<file path="config.mk">
export PLATFORM = ihp-sg13g2
export DESIGN_NAME = mem_port_arbiter
export DESIGN_NICKNAME = d
export VERILOG_FILES = /design/src/rtl/mem_port_arbiter_pkg.sv /design/src/rtl/mem_port_arbiter_starve_counter.sv /design/src/rtl/mem_port_arbiter.sv
export SDC_FILE = /design/constraint.sdc
export NUM_CORES = 1
export LEC_CHECK = 0
export BUFFER_PORTS_ARGS = -buffer_cell sg13g2_buf_4
export CORE_MARGIN = 20
export CORE_UTILIZATION = 48
export DETAILED_ROUTE_END_ITERATION = 10
export PLACE_DENSITY = 0.95
export SYNTH_ARGS = -nofsm -noshare
export SYNTH_HDL_FRONTEND = slang
export SYNTH_SLANG_ARGS = --single-unit
</file>
<file path="constraint.sdc">
create_clock -name clock -period 2.2 [get_ports clock]
set_input_delay 0.22 -clock clock [delete_from_list [all_inputs] [get_ports clock]]
set_output_delay 0.22 -clock clock [all_outputs]
set_load 0.05 [all_outputs]
</file>
<file path="src/rtl/mem_port_arbiter_pkg.sv">
// Shared state encoding and default sizing for the CPU / I/O memory port arbiter.
package mem_port_arbiter_pkg;

  localparam int unsigned DATA_W_DEF       = 16;
  localparam int unsigned ADDR_W_DEF       = 16;
  localparam int unsigned STARVE_LIMIT_DEF = 4;
  localparam int unsigned CNT_W_DEF        = 3;

  typedef enum logic [2:0] {
    IDLE    = 3'd0,
    GNT_CPU = 3'd1,
    GNT_IO  = 3'd2,
    RSP_CPU = 3'd3,
    RSP_IO  = 3'd4
  } state_t;

endpackage

</file>
<file path="src/rtl/mem_port_arbiter_starve_counter.sv">
// Saturating up-counter tracking CPU grants taken while the I/O port waits.
module starve_counter
  import mem_port_arbiter_pkg::*;
#(
  parameter int unsigned CNT_W = CNT_W_DEF,
  parameter int unsigned LIMIT = STARVE_LIMIT_DEF
) (
  input  logic clock,
  input  logic rst,
  input  logic inc,
  input  logic clr,
  output logic sat
);

  logic [CNT_W-1:0] cnt;

  assign sat = (cnt == CNT_W'(LIMIT));

  always_ff @(posedge clock) begin
    if (rst) begin
      cnt <= '0;
    end else if (clr) begin
      cnt <= '0;
    end else if (inc && !sat) begin
      cnt <= cnt + CNT_W'(1);
    end
  end

endmodule

</file>
<file path="src/rtl/mem_port_arbiter.sv">
// Shares one synchronous single-port memory between the CPU and the I/O port.
// CPU has priority; the starvation counter forces an I/O grant after STARVE_LIMIT CPU wins.
module mem_port_arbiter
  import mem_port_arbiter_pkg::*;
#(
  parameter int unsigned DATA_W       = DATA_W_DEF,
  parameter int unsigned ADDR_W       = ADDR_W_DEF,
  parameter int unsigned STARVE_LIMIT = STARVE_LIMIT_DEF,
  parameter int unsigned CNT_W        = CNT_W_DEF
) (
  input  logic              clock,
  input  logic              rst,
  input  logic              cpu_req,
  input  logic              cpu_we,
  input  logic [ADDR_W-1:0] cpu_addr,
  input  logic [DATA_W-1:0] cpu_wdata,
  output logic [DATA_W-1:0] cpu_rdata,
  output logic              cpu_ack,
  input  logic              io_req,
  input  logic              io_we,
  input  logic [ADDR_W-1:0] io_addr,
  input  logic [DATA_W-1:0] io_wdata,
  output logic [DATA_W-1:0] io_rdata,
  output logic              io_ack,
  output logic [ADDR_W-1:0] mem_addr,
  output logic [DATA_W-1:0] mem_wdata,
  output logic              mem_write,
  input  logic [DATA_W-1:0] mem_rdata
);

  state_t state;
  logic   write_q;
  logic   cpu_ack_q;
  logic   io_ack_q;
  logic   rsp_read;
  logic   starve_sat;
  logic   io_first;
  logic   starve_inc;
  logic   starve_clr;

  // I/O wins when the CPU is absent or has used up its consecutive-grant allowance
  assign io_first   = io_req && (starve_sat || !cpu_req);
  assign starve_inc = (state == IDLE) && !io_first && cpu_req && io_req;
  assign starve_clr = (state == IDLE) && (io_first || !io_req);

  starve_counter #(
    .CNT_W (CNT_W),
    .LIMIT (STARVE_LIMIT)
  ) u_starve (
    .clock (clock),
    .rst   (rst),
    .inc   (starve_inc),
    .clr   (starve_clr),
    .sat   (starve_sat)
  );

  // Memory-side controls are loaded on entry to GNT so the synchronous memory sees them in GNT.
  always_ff @(posedge clock) begin
    if (rst) begin
      state     <= IDLE;
      mem_addr  <= '0;
      mem_wdata <= '0;
      write_q   <= 1'b0;
      cpu_ack_q <= 1'b0;
      io_ack_q  <= 1'b0;
      rsp_read  <= 1'b0;
    end else begin
      mem_addr  <= '0;
      mem_wdata <= '0;
      write_q   <= 1'b0;
      cpu_ack_q <= 1'b0;
      io_ack_q  <= 1'b0;
      case (state)
        IDLE: begin
          if (io_first) begin
            state     <= GNT_IO;
            mem_addr  <= io_addr;
            mem_wdata <= io_wdata;
            write_q   <= io_we;
            rsp_read  <= !io_we;
          end else if (cpu_req) begin
            state     <= GNT_CPU;
            mem_addr  <= cpu_addr;
            mem_wdata <= cpu_wdata;
            write_q   <= cpu_we;
            rsp_read  <= !cpu_we;
          end
        end
        GNT_CPU: begin
          state     <= RSP_CPU;
          cpu_ack_q <= 1'b1;
        end
        GNT_IO: begin
          state    <= RSP_IO;
          io_ack_q <= 1'b1;
        end
        RSP_CPU, RSP_IO: state <= IDLE;
        default:         state <= IDLE;
      endcase
    end
  end

  // Reset abandons an in-flight access immediately: no write strobe, no ack in the reset cycle.
  assign mem_write = write_q && !rst;
  assign cpu_ack   = cpu_ack_q && !rst;
  assign io_ack    = io_ack_q && !rst;
  assign cpu_rdata = (cpu_ack && rsp_read) ? mem_rdata : '0;
  assign io_rdata  = (io_ack && rsp_read) ? mem_rdata : '0;

endmodule

</file>
# == After elaboration in Yosys (flattened, before gate mapping) ==
# Cells that the tools add are included.
# classes
n_addsub,1
multipliers,0
n_div,0
n_lt_le_gt_ge,0
n_eq_ne,4
n_shift,0
mux,15
n_bitwise,1
reduce_logical,25
# ops
op,count
16-bit two-way mux,6
1-bit logical AND,11
3-bit case mux with 3 select lines,1
1-bit zero test,7
1-bit two-way mux,6
3-bit two-way mux,2
2-bit OR reduction,2
3-bit by 1-bit adder with 3-bit output (second input constant),1
3-bit by 1-bit equality test with 1-bit output (second input constant),1
3-bit by 2-bit equality test with 1-bit output (second input constant),1
3-bit equality test (second input constant),1
3-bit zero test,1
3-bit != test (second input constant),1
1-bit logical OR,2
2-bit AND reduction,1
2-bit nonzero test,1
1-bit inverter,1
# totals
ff_bits,42
latchBits,0
ramBits,0
mem_bits_ro,0
in_bits,86
out_inout_bits,67
word_cells,54
memories,0

# == Logic depth before layout (Yosys ltp) ==
# Gate-level depths: netlist of run 1.
# logic_depth
depth_word,8
mapped_depth,7
ltp_nobuf,4

# == Modules after synthesis ==
# Synthesis of run 1 repeated with hierarchy kept, for this count alone.
# unflattened
hier_cells,277
area_unflattened_um2,4566.8
# by_module_without_submodules
mod,n_inst,cells_per_inst,area_per_inst_um2,seq_area_each_um2
mem_port_arbiter,1,261,4289.2,1910.6
starve_counter,1,16,277.6,147.0

# == Least setup slack after synthesis of run 1 ==
# OpenSTA, ideal clock, no wires.
# synth_path
path_kind,input-to-output
start,input rst
end,output cpu_rdata[10]
arrival_time_ps,870
required_ps,1980
setup_slack_ps,1110
stages,6
path_buffers,3
cell_sequence,buf_8 > nor2b_1 > and2_1 > buf_2 > buf_8 > and2_1
# synth_between
elab_chain_len,4
# synth_rtl
element,line_no,text
"start, declared",mem_port_arbiter.sv:12,"input logic rst,"
1-bit zero test,mem_port_arbiter.sv:105,assign cpu_ack = cpu_ack_q && !rst;
1-bit logical AND,mem_port_arbiter.sv:105,
1-bit logical AND,mem_port_arbiter.sv:107,assign cpu_rdata = (cpu_ack && rsp_read) ? mem_rdata : '0;
16-bit two-way mux,mem_port_arbiter.sv:107,
"end, declared",mem_port_arbiter.sv:17,"output logic [DATA_W-1:0] cpu_rdata,"
# Every way passes these cells.

# == Worst setup path after layout of run 1 ==
# layout_path
start,register rsp_read
end,output cpu_rdata[5]
# layout_between
elab_chain_len,2
# layout_rtl
element,line_no,text
"start, declared",mem_port_arbiter.sv:35,logic rsp_read;
"start signal, assigned",mem_port_arbiter.sv:80,rsp_read <= !io_we;
"start signal, assigned",mem_port_arbiter.sv:86,rsp_read <= !cpu_we;
1-bit logical AND,mem_port_arbiter.sv:107,
16-bit two-way mux,mem_port_arbiter.sv:107,
# Every way passes these cells.

==> qor.yml, run 1 <==
cp-start-kind: "flop"
path_cells: "nor2b_1, and2_1, buf_1, and2_1, buf_4"
grt_pass1_wl_um: 17100
p_leak_uw: 0.151
cts_tree: "done"
hp-class: "input pin to flop"
worst_slew_pin_slew_ns: 0.286
drt_iter0_drc: 124
pre_cts_slack_ns: 0.796
clkTransAtPathRegs_ns: 0.05
ys_seq_area_share_pct: 51.4
cp-end-kind: "primary output"
nNetsFinal: 530
rows: 23
route.metal4.wl_um: 227
setup_ws_ns: 0.860
setup_viol: 0
max_cap_viol_count: 0
metal2Wirelength_um: 6080
num_vias: 2223
track_usage_pct: 9.25
io_buffers: 152
synth_warnings: 1
finalCriticalPeriod_ns: 1.34
synthSimpleGateAreaFrac_pct: 27.5
synth.avg_cell_area_um2: 16.9
drive_gt1_share_pct: 37.1
synth_cells: 237
vdd_ir_drop_max_v: 0.00663
dp_hpwl_um: 9970
place_congestion: 0.607
maxSlewViolCount: 0
drv_fanout: 0
slew_headroom_pct: 88.6
drc: 0
ys_types: 26
synth-compound-area-share_pct: 10.4
grt_antenna_before_repair: 0
syn_to_final_growth_pct: 61.2
ant_nets: 0
finalPower_uw: 1990
dr.pass1.iters: 4
metal3WireLength_um: 5090
clock_latency_ns: 0.23
skew_ns: 0.00627
crit_slowest_cell: "dfrbpq_1"
cts_resized: 0
synth_xor_xnor_area_share_pct: 0
netlist_area_um2: 4000
hold_violations: 0
grt_max_degree: 9
period_share_pct: 60.9
required_ns: 1.98
cp.arrival_ns: 1.12
coreArea_um2: 7890
clk_path_buf_depth: 2
path_buf_inv: 2
fmax_mhz: 746
crit_type: "flop to primary output"
die_h_um: 131
ys_ff_latch: 42
post-cts-setup-buffers: 0
dieArea_um2: 17200
rsz0062_at_grt: "false"
start_util_pct: 50.7
root_buffer: "buf_4"
diodes: 0
wl_um: 11400
die_width_um: 131
tns_ns: 0
n_tap_cell: 0
cp_common_cell: "and2_1"
synth_comb_area_leader: "simple AND/OR/NAND/NOR gates"
grt_pass1_vias: 2351
ios: 153
postCtsHoldBufs: 0
cpPeakStageDelay_ns: 0.18
p_per_area_nw_per_um2: 309
outcome: "completed"
viasPerCell: 4.96
drt-wirelength-per-cell_um: 25.4
htreeDepth: 3
clock-sinks: 42
critPathTopFamily: "simple AND/OR/NAND/NOR gates"
grt_overflow_total: 0
muxShareOfSynthArea_pct: 0.453
cts_buffers: 9
critical_path.max_fanout: 6
[power by group]
part           switching (µW)  internal, µW
logic                     277           201
clock network             170           158
registers                26.5          1160
[through the flow]
stage | cells | area, µm² | hold slack, ns | util (%)
after floorplan | 278 | 4300 | 0.273 | -
final | 448 | 6450 | 0.153 | 81.8
after global routing | 448 | 6450 | 0.138 | 81.8
after CTS | 448 | 6450 | 0.144 | 81.8
after detailed placement | 433 | 6290 | 0.311 | 79.7
after global placement | 433 | 6290 | 0.291 | 79.7
[routing by layer]
layer | up-vias | share of wire [%] | global-route usage (%)
Metal1 | 1195 | - | -
Metal2 | 982 | 53 | 23.5
Metal5 | - | 0 | 0
Metal4 | 0 | 2.0 | 0
Metal3 | 46 | 45 | 14.6
[area by class of cell]
cell class | instances | area, µm²
clock buffers | 9 | 131
clock inverters | 6 | 32.7
fillers | 309 | 1440
inverters | 2 | 10.9
multi-input cells | 171 | 1530
flip-flops and latches | 42 | 2060
tie cells | 42 | 305
repair buffers | 176 | 2380
[worst reg2reg max path, stage delays in order (launching register included)]
cell and delay [ns]:
dfrbpq_1 0.27, nor2b_2 0.07, a21oi_2 0.14, buf_1 0.15, buf_1 0.14, buf_1 0.18
nand3_1 0.11, a21oi_1 0.12
[state kept, by name (all words and copies together) (netlist names)]
signal,flops
rsp_read,1
state,3
io_ack_q,1
write_q,1
mem_wdata,16
u_starve.cnt,3
cpu_ack_q,1
mem_addr,16
[path summary, 6_finish.rpt]
| path | startpoint | to | slack (ns) | cells after the start |
|---|---|---|---|---|
| setup / recovery | rsp_read | cpu_rdata[5] | 0.86 | 5 |
| hold / removal | io_addr[11] | mem_addr[11] | 0.15 | 3 |
| setup reg to reg | u_starve.cnt[0] | mem_wdata[13] | 0.88 | 7 |
| hold reg to reg | state[2] | io_ack_q | 0.32 | 1 |
[cells in the mapped netlist (all sizes together)]
| master | n | area [µm²] |
|---|---|---|
| nand3b | 2 | 25.4 |
| nor2b | 9 | 92.5 |
| tiehi | 1 | 7.26 |
| nand2 | 35 | 254 |
| nand2b | 1 | 9.07 |
| or3 | 2 | 25.4 |
| nor2 | 6 | 47.2 |
| a21o | 2 | 25.4 |
| dfrbpq | 42 | 2060 |
| nor4 | 2 | 21.8 |
| inv | 2 | 10.9 |
| a21oi | 35 | 323 |
| or2 | 1 | 9.07 |
| and2 | 35 | 318 |
| a22oi | 2 | 21.7 |
| mux2 | 1 | 18.1 |
| nand3 | 33 | 299 |
| o21ai | 5 | 45.4 |
| buf | 21 | 392 |
[cells by family after synthesis]
group / count (synthesis)
other cells: 1
buf+inv: 23
compound gates: 44
mux: 1
flops: 42
simple gates: 126
[placed cells by master, fill, tap and decap left out]
| cell | count |
|---|---|
| or3_1 | 2 |
| inv_1 | 8 |
| nor2_2 | 1 |
| buf_4 | 161 |
| nand3_1 | 33 |
| a21o_1 | 2 |
| o21ai_1 | 5 |
| nor2_1 | 5 |
| dfrbpq_1 | 42 |
| and2_1 | 35 |
| nand2b_1 | 1 |
| buf_1 | 24 |
| or2_1 | 1 |
| a21oi_1 | 34 |
| mux2_1 | 1 |
| a21oi_2 | 1 |
| a22oi_1 | 2 |
| tiehi | 42 |
| nor2b_2 | 3 |
| nand2_1 | 35 |
| nor4_1 | 2 |
| nand3b_1 | 2 |
| nor2b_1 | 6 |
Note: power is estimated with default switching activity, not from simulation.
==> inputs of run 2 (changes only) <==
- CORE_UTILIZATION: 48 -> 41
- PLACE_DENSITY: 0.95 -> 0.91
- clock period: 2.2 -> 1.2 ns (I/O delays scaled with it)
==> qor.yml, run 2 (synthesized netlist as in run 1, its figures left out) <==
cts_buffers: 9
final_common_cell: "buf_4"
drc: 0
worst_slew_pin_slew_ns: 0.163
num_vias: 2311
htreeDepth: 3
drive_gt1_share_pct: 38.2
n_tap_cell: 0
period_share_pct: 93.3
fmax_mhz: 893
p_int_uw: 2800
grt_max_degree: 9
p_per_area_nw_per_um2: 563
finalCriticalPeriod_ns: 1.12
critical_path.max_fanout: 5
cp-start-kind: "flop"
clock_latency_ns: 0.22
combinationalPowerShare_pct: 24.2
hp-start: "io_wdata[11]"
cp.arrival_ns: 1.00
wl_um: 11400
setup_viol: 0
crit_slowest_cell: "dfrbpq_1"
p_leak_uw: 0.230
drt_iter0_drc: 135
grt_antenna_before_repair: 0
cts_tree: "done"
die_width_um: 139
path_cells: "nor2b_2, and2_2, buf_1, and2_1, buf_4"
hp-class: "input pin to flop"
ios: 153
die_h_um: 139
r2r-end: "mem_wdata[12]"
post_dp_cell_area_um2: 6340
ff2ff_setup_slack_ns: 0.13
io_buffers: 152
r2r_cells: 5
syn_to_final_growth_pct: 63.1
crit_type: "flop to primary output"
layout_common_cells: "buf_4, dfrbpq_1, tiehi, nand2_1, a21oi_1"
p_clk_share_pct: 16.7
required_ns: 1.08
finalPower_uw: 3680
place.detailed.instances: 439
dr.pass1.iters: 4
path_buf_inv: 2
rsz0062_at_grt: "false"
max_cap_viol_count: 0
place_congestion: 0.598
stdcell_area_um2: 6530
outcome: "completed"
viasPerCell: 5.07
swShare_pct: 23.9
tns_ns: 0
ant_nets: 0
hold_ws_ns: 0.0614
clock-sinks: 42
grt_pass1_wl_um: 17300
vdd_ir_drop_max_v: 0.00949
p_switching_uw: 879
drt-wirelength-per-cell_um: 25.0
clkTransAtPathRegs_ns: 0.04
hold_violations: 0
r2r_start: "u_starve.cnt[2]"
slew_headroom_pct: 93.5
grt_pass1_vias: 2451
cpPeakStageDelay_ns: 0.18
p_seq_share_pct: 59.2
coreArea_um2: 9300
cp-end-kind: "primary output"
rows: 25
nNetsFinal: 538
start_util_pct: 43.0
root_buffer: "buf_4"
min_to: "mem_wdata[11]"
diodes: 0
critPathTopFamily: "simple AND/OR/NAND/NOR gates"
drv_fanout: 0
dp_hpwl_um: 9760
dieArea_um2: 19300
hold_depth: 3
stdcell_count: 456
skew_ns: 0.00185
clk_path_buf_depth: 2
maxSlewViolCount: 0
largest_registers: "mem_addr (16), mem_wdata (16)"
track_usage_pct: 8.23
grt_overflow_total: 0
==> run 2: worst max-delay path by stage <==
stage / startpoint / end / slack (ns) / cells after the start
5_1_grt: rsp_read / cpu_rdata[13] / 0.01 / 5
3_5_place_dp: u_starve.cnt[2] / mem_wdata[12] / 0.13 / 5
3_3_place_gp: u_starve.cnt[0] / mem_wdata[5] / 0.21 / 6
2_1_floorplan: rsp_read / cpu_rdata[10] / 0.31 / 5
4_1_cts: rsp_read / cpu_rdata[13] / 0.03 / 5
6_report: rsp_read / cpu_rdata[12] / 0.08 / 5
==> run 2: tightest hold or removal path, stage by stage <==
cell     delay, ns
buf_4         0.06
nand2_1       0.03
a21oi_1       0.04
==> run 2: cell type report <==
class                           instances  area, µm²
Clock buffer                            9        131
Clock inverter                          6       32.7
Fill cell                             453       2770
Inverter                                2       10.9
Multi-Input combinational cell        171       1540
Sequential cell                        42       2060
Tie cell                               42        305
Timing Repair Buffer                  184       2450
==> run 2: stage by stage <==
step / util (%) / setup slack (ns)
3_3_place_gp: 68.1 / 0.214
4_1_cts: 70.1 / 0.0264
6_report: 70.2 / 0.0805
2_1_floorplan: - / 0.308
3_5_place_dp: 68.1 / 0.128
5_1_grt: 70.2 / 0.0104
==> run 2: metal layers <==
metal,vias up,global-route usage [%],wire [µm]
Metal1,1211,-,-
Metal2,1048,21.9,6380
Metal3,50,12.3,4850
Metal4,2,0,186
Metal5,-,0,1
==> run 2: timing repair <==
action / in CTS / in global routing
resized for setup: 4 / 2
setup buffers: 2 / 0
gates cloned: 0 / 0
setup endpoints to repair: 22 / 32
pin swaps: 2 / 0
hold buffers: 0 / 0
==> run 2: power groups by stage <==
stage / registers, µW / clock network, µW / logic (µW)
CTS: 2170 / 634 / 892
global placement: 2190 / 0 / 872
global route: 2180 / 683 / 956
floorplan: 2380 / 0 / 327
detailed placement: 2200 / 0 / 888
finish: 2180 / 613 / 889
==> inputs of run 3 (changes only) <==
- CORE_UTILIZATION: 41 -> 45
- PLACE_DENSITY: 0.91 -> 0.94
- clock period: 1.2 -> 1.1 ns (I/O delays scaled with it)
==> qor.yml, run 3 (synthesized netlist as in run 1, its figures left out) <==
start_util_pct: 46.9
fmax_mhz: 855
num_vias: 2397
cp-startpoint: "rsp_read"
max_cap_viol_count: 0
critical_path.max_fanout: 6
setup_viol: 26
grt_overflow_total: 0
slew_headroom_pct: 93.7
dr.pass1.iters: 4
cts_tree: "done"
coreArea_um2: 8530
hp-start: "io_wdata[2]"
vdd_ir_drop_max_v: 0.00576
cp-start-kind: "flop"
tns_ns: -0.412
skew_ns: 0.00617
layout_common_cells: "buf_4, dfrbpq_1, tiehi, nand2_1, a21oi_1"
dp_hpwl_um: 9810
die_width_um: 134
required_ns: 0.99
violations: "setup timing"
rsz0062_at_grt: "true"
dieArea_um2: 18000
grt_antenna_before_repair: 0
pre_cts_slack_ns: 0.0692
worst_slew_pin_slew_ns: 0.157
final-seq-area_um2: 2060
finalPower_uw: 4080
cpPeakStageDelay_ns: 0.19
n_tap_cell: 0
place_congestion: 0.556
root_buffer: "buf_4"
nNetsFinal: 543
cp-end-kind: "primary output"
io_buffers: 152
post_dp_cell_area_um2: 6360
maxSlewViolCount: 0
clk_path_buf_depth: 2
htreeDepth: 3
critPathTopFamily: "simple AND/OR/NAND/NOR gates"
viasPerCell: 5.20
place.detailed.instances: 442
clock_latency_ns: 0.23
hp-class: "input pin to flop"
finalCriticalPeriod_ns: 1.17
drt-wirelength-per-cell_um: 28.9
grt_max_degree: 9
syn_to_final_growth_pct: 72.4
outcome: "finished with violations"
cts_buffers: 9
drc: 0
cp.arrival_ns: 1.06
nFillCells: 319
stdcell_count: 461
track_usage_pct: 8.83
path_cells: "nor2b_2, and2_2, buf_8, and2_1, buf_8"
clock-sinks: 42
drv_fanout: 0
period_share_pct: 106
p_leak_uw: 0.182
hold_violations: 0
ios: 153
wl_um: 13300
final_common_cell: "buf_4"
drt_iter0_drc: 140
ant_nets: 0
cp_common_cell: "buf_8"
stdcell_area_um2: 6900
diodes: 0
setup_ws_ns: -0.0697
path_buf_inv: 2
multiInputGateArea_um2: 1540
crit_slowest_cell: "dfrbpq_1"
grt_pass1_vias: 2342
die_h_um: 134
clkTransAtPathRegs_ns: 0.05
largest_registers: "mem_addr (16), mem_wdata (16)"
r2r_start: "u_starve.cnt[2]"
grt_pass1_wl_um: 16900
p_per_area_nw_per_um2: 591
rows: 24
drive_gt1_share_pct: 39.3
crit_type: "flop to primary output"
run 3: changes by cell type in the layout (fill, tap and decap cells not counted):
cell	change
buf_2	+2
buf_8	+33
buf_4	-28
buf_1	-2
run 3: layer usage:
| layer | vias to the layer above | GRT usage (%) | routed length (µm) |
|---|---|---|---|
| Metal5 | - | 0 | 0 |
| Metal4 | 0 | 0.292 | 680 |
| Metal3 | 88 | 12.8 | 5130 |
| Metal2 | 1086 | 23.7 | 7520 |
| Metal1 | 1223 | - | - |
run 3: metrics by stage:
stage	hold slack (ns)	utilization (%)
after detailed placement	0.285	74.5
final	0.0530	80.9
after floorplan	0.213	-
after CTS	0.0433	76.9
after global routing	0.0304	80.9
after global placement	0.279	74.5
run 3: area by class of cell:
| type | count | share of cell area (%) |
|---|---|---|
| Multi-Input combinational cell | 171 | 22.3 |
| Timing Repair Buffer | 189 | 40.9 |
| Sequential cell | 42 | 29.8 |
| Tie cell | 42 | 4.42 |
| Inverter | 2 | 0.158 |
| Clock buffer | 9 | 1.89 |
| Clock inverter | 6 | 0.473 |
run 3: path summary, 6_finish.rpt:
path,slack [ns],endpoint,depth (start not counted)
setup / recovery,-0.07,cpu_rdata[10],5
hold / removal,0.05,mem_wdata[2],3
setup reg to reg,0.05,write_q,5
hold reg to reg,0.32,io_ack_q,1
run 3: report_power, final:
part	switching [µW]	internal, µW
logic	582	437
clock network	371	317
registers	50.7	2320
run 3: worst reg2reg max path: cells and delay by family (launching register included):
kind / cells / stage delay, ns
buf+inv: 1 / 0.14
flops: 1 / 0.21
mux: 1 / 0.20
compound gates: 1 / 0.08
simple gates: 2 / 0.30
run 3: repair_timing:
item,in CTS,in global routing
pin swaps,2,25
endpoints found under the setup margin,26,49
hold endpoints to repair,0,0
cloned,0,0
setup buffers,2,2
gates resized for setup,8,38
hold buffers,0,0
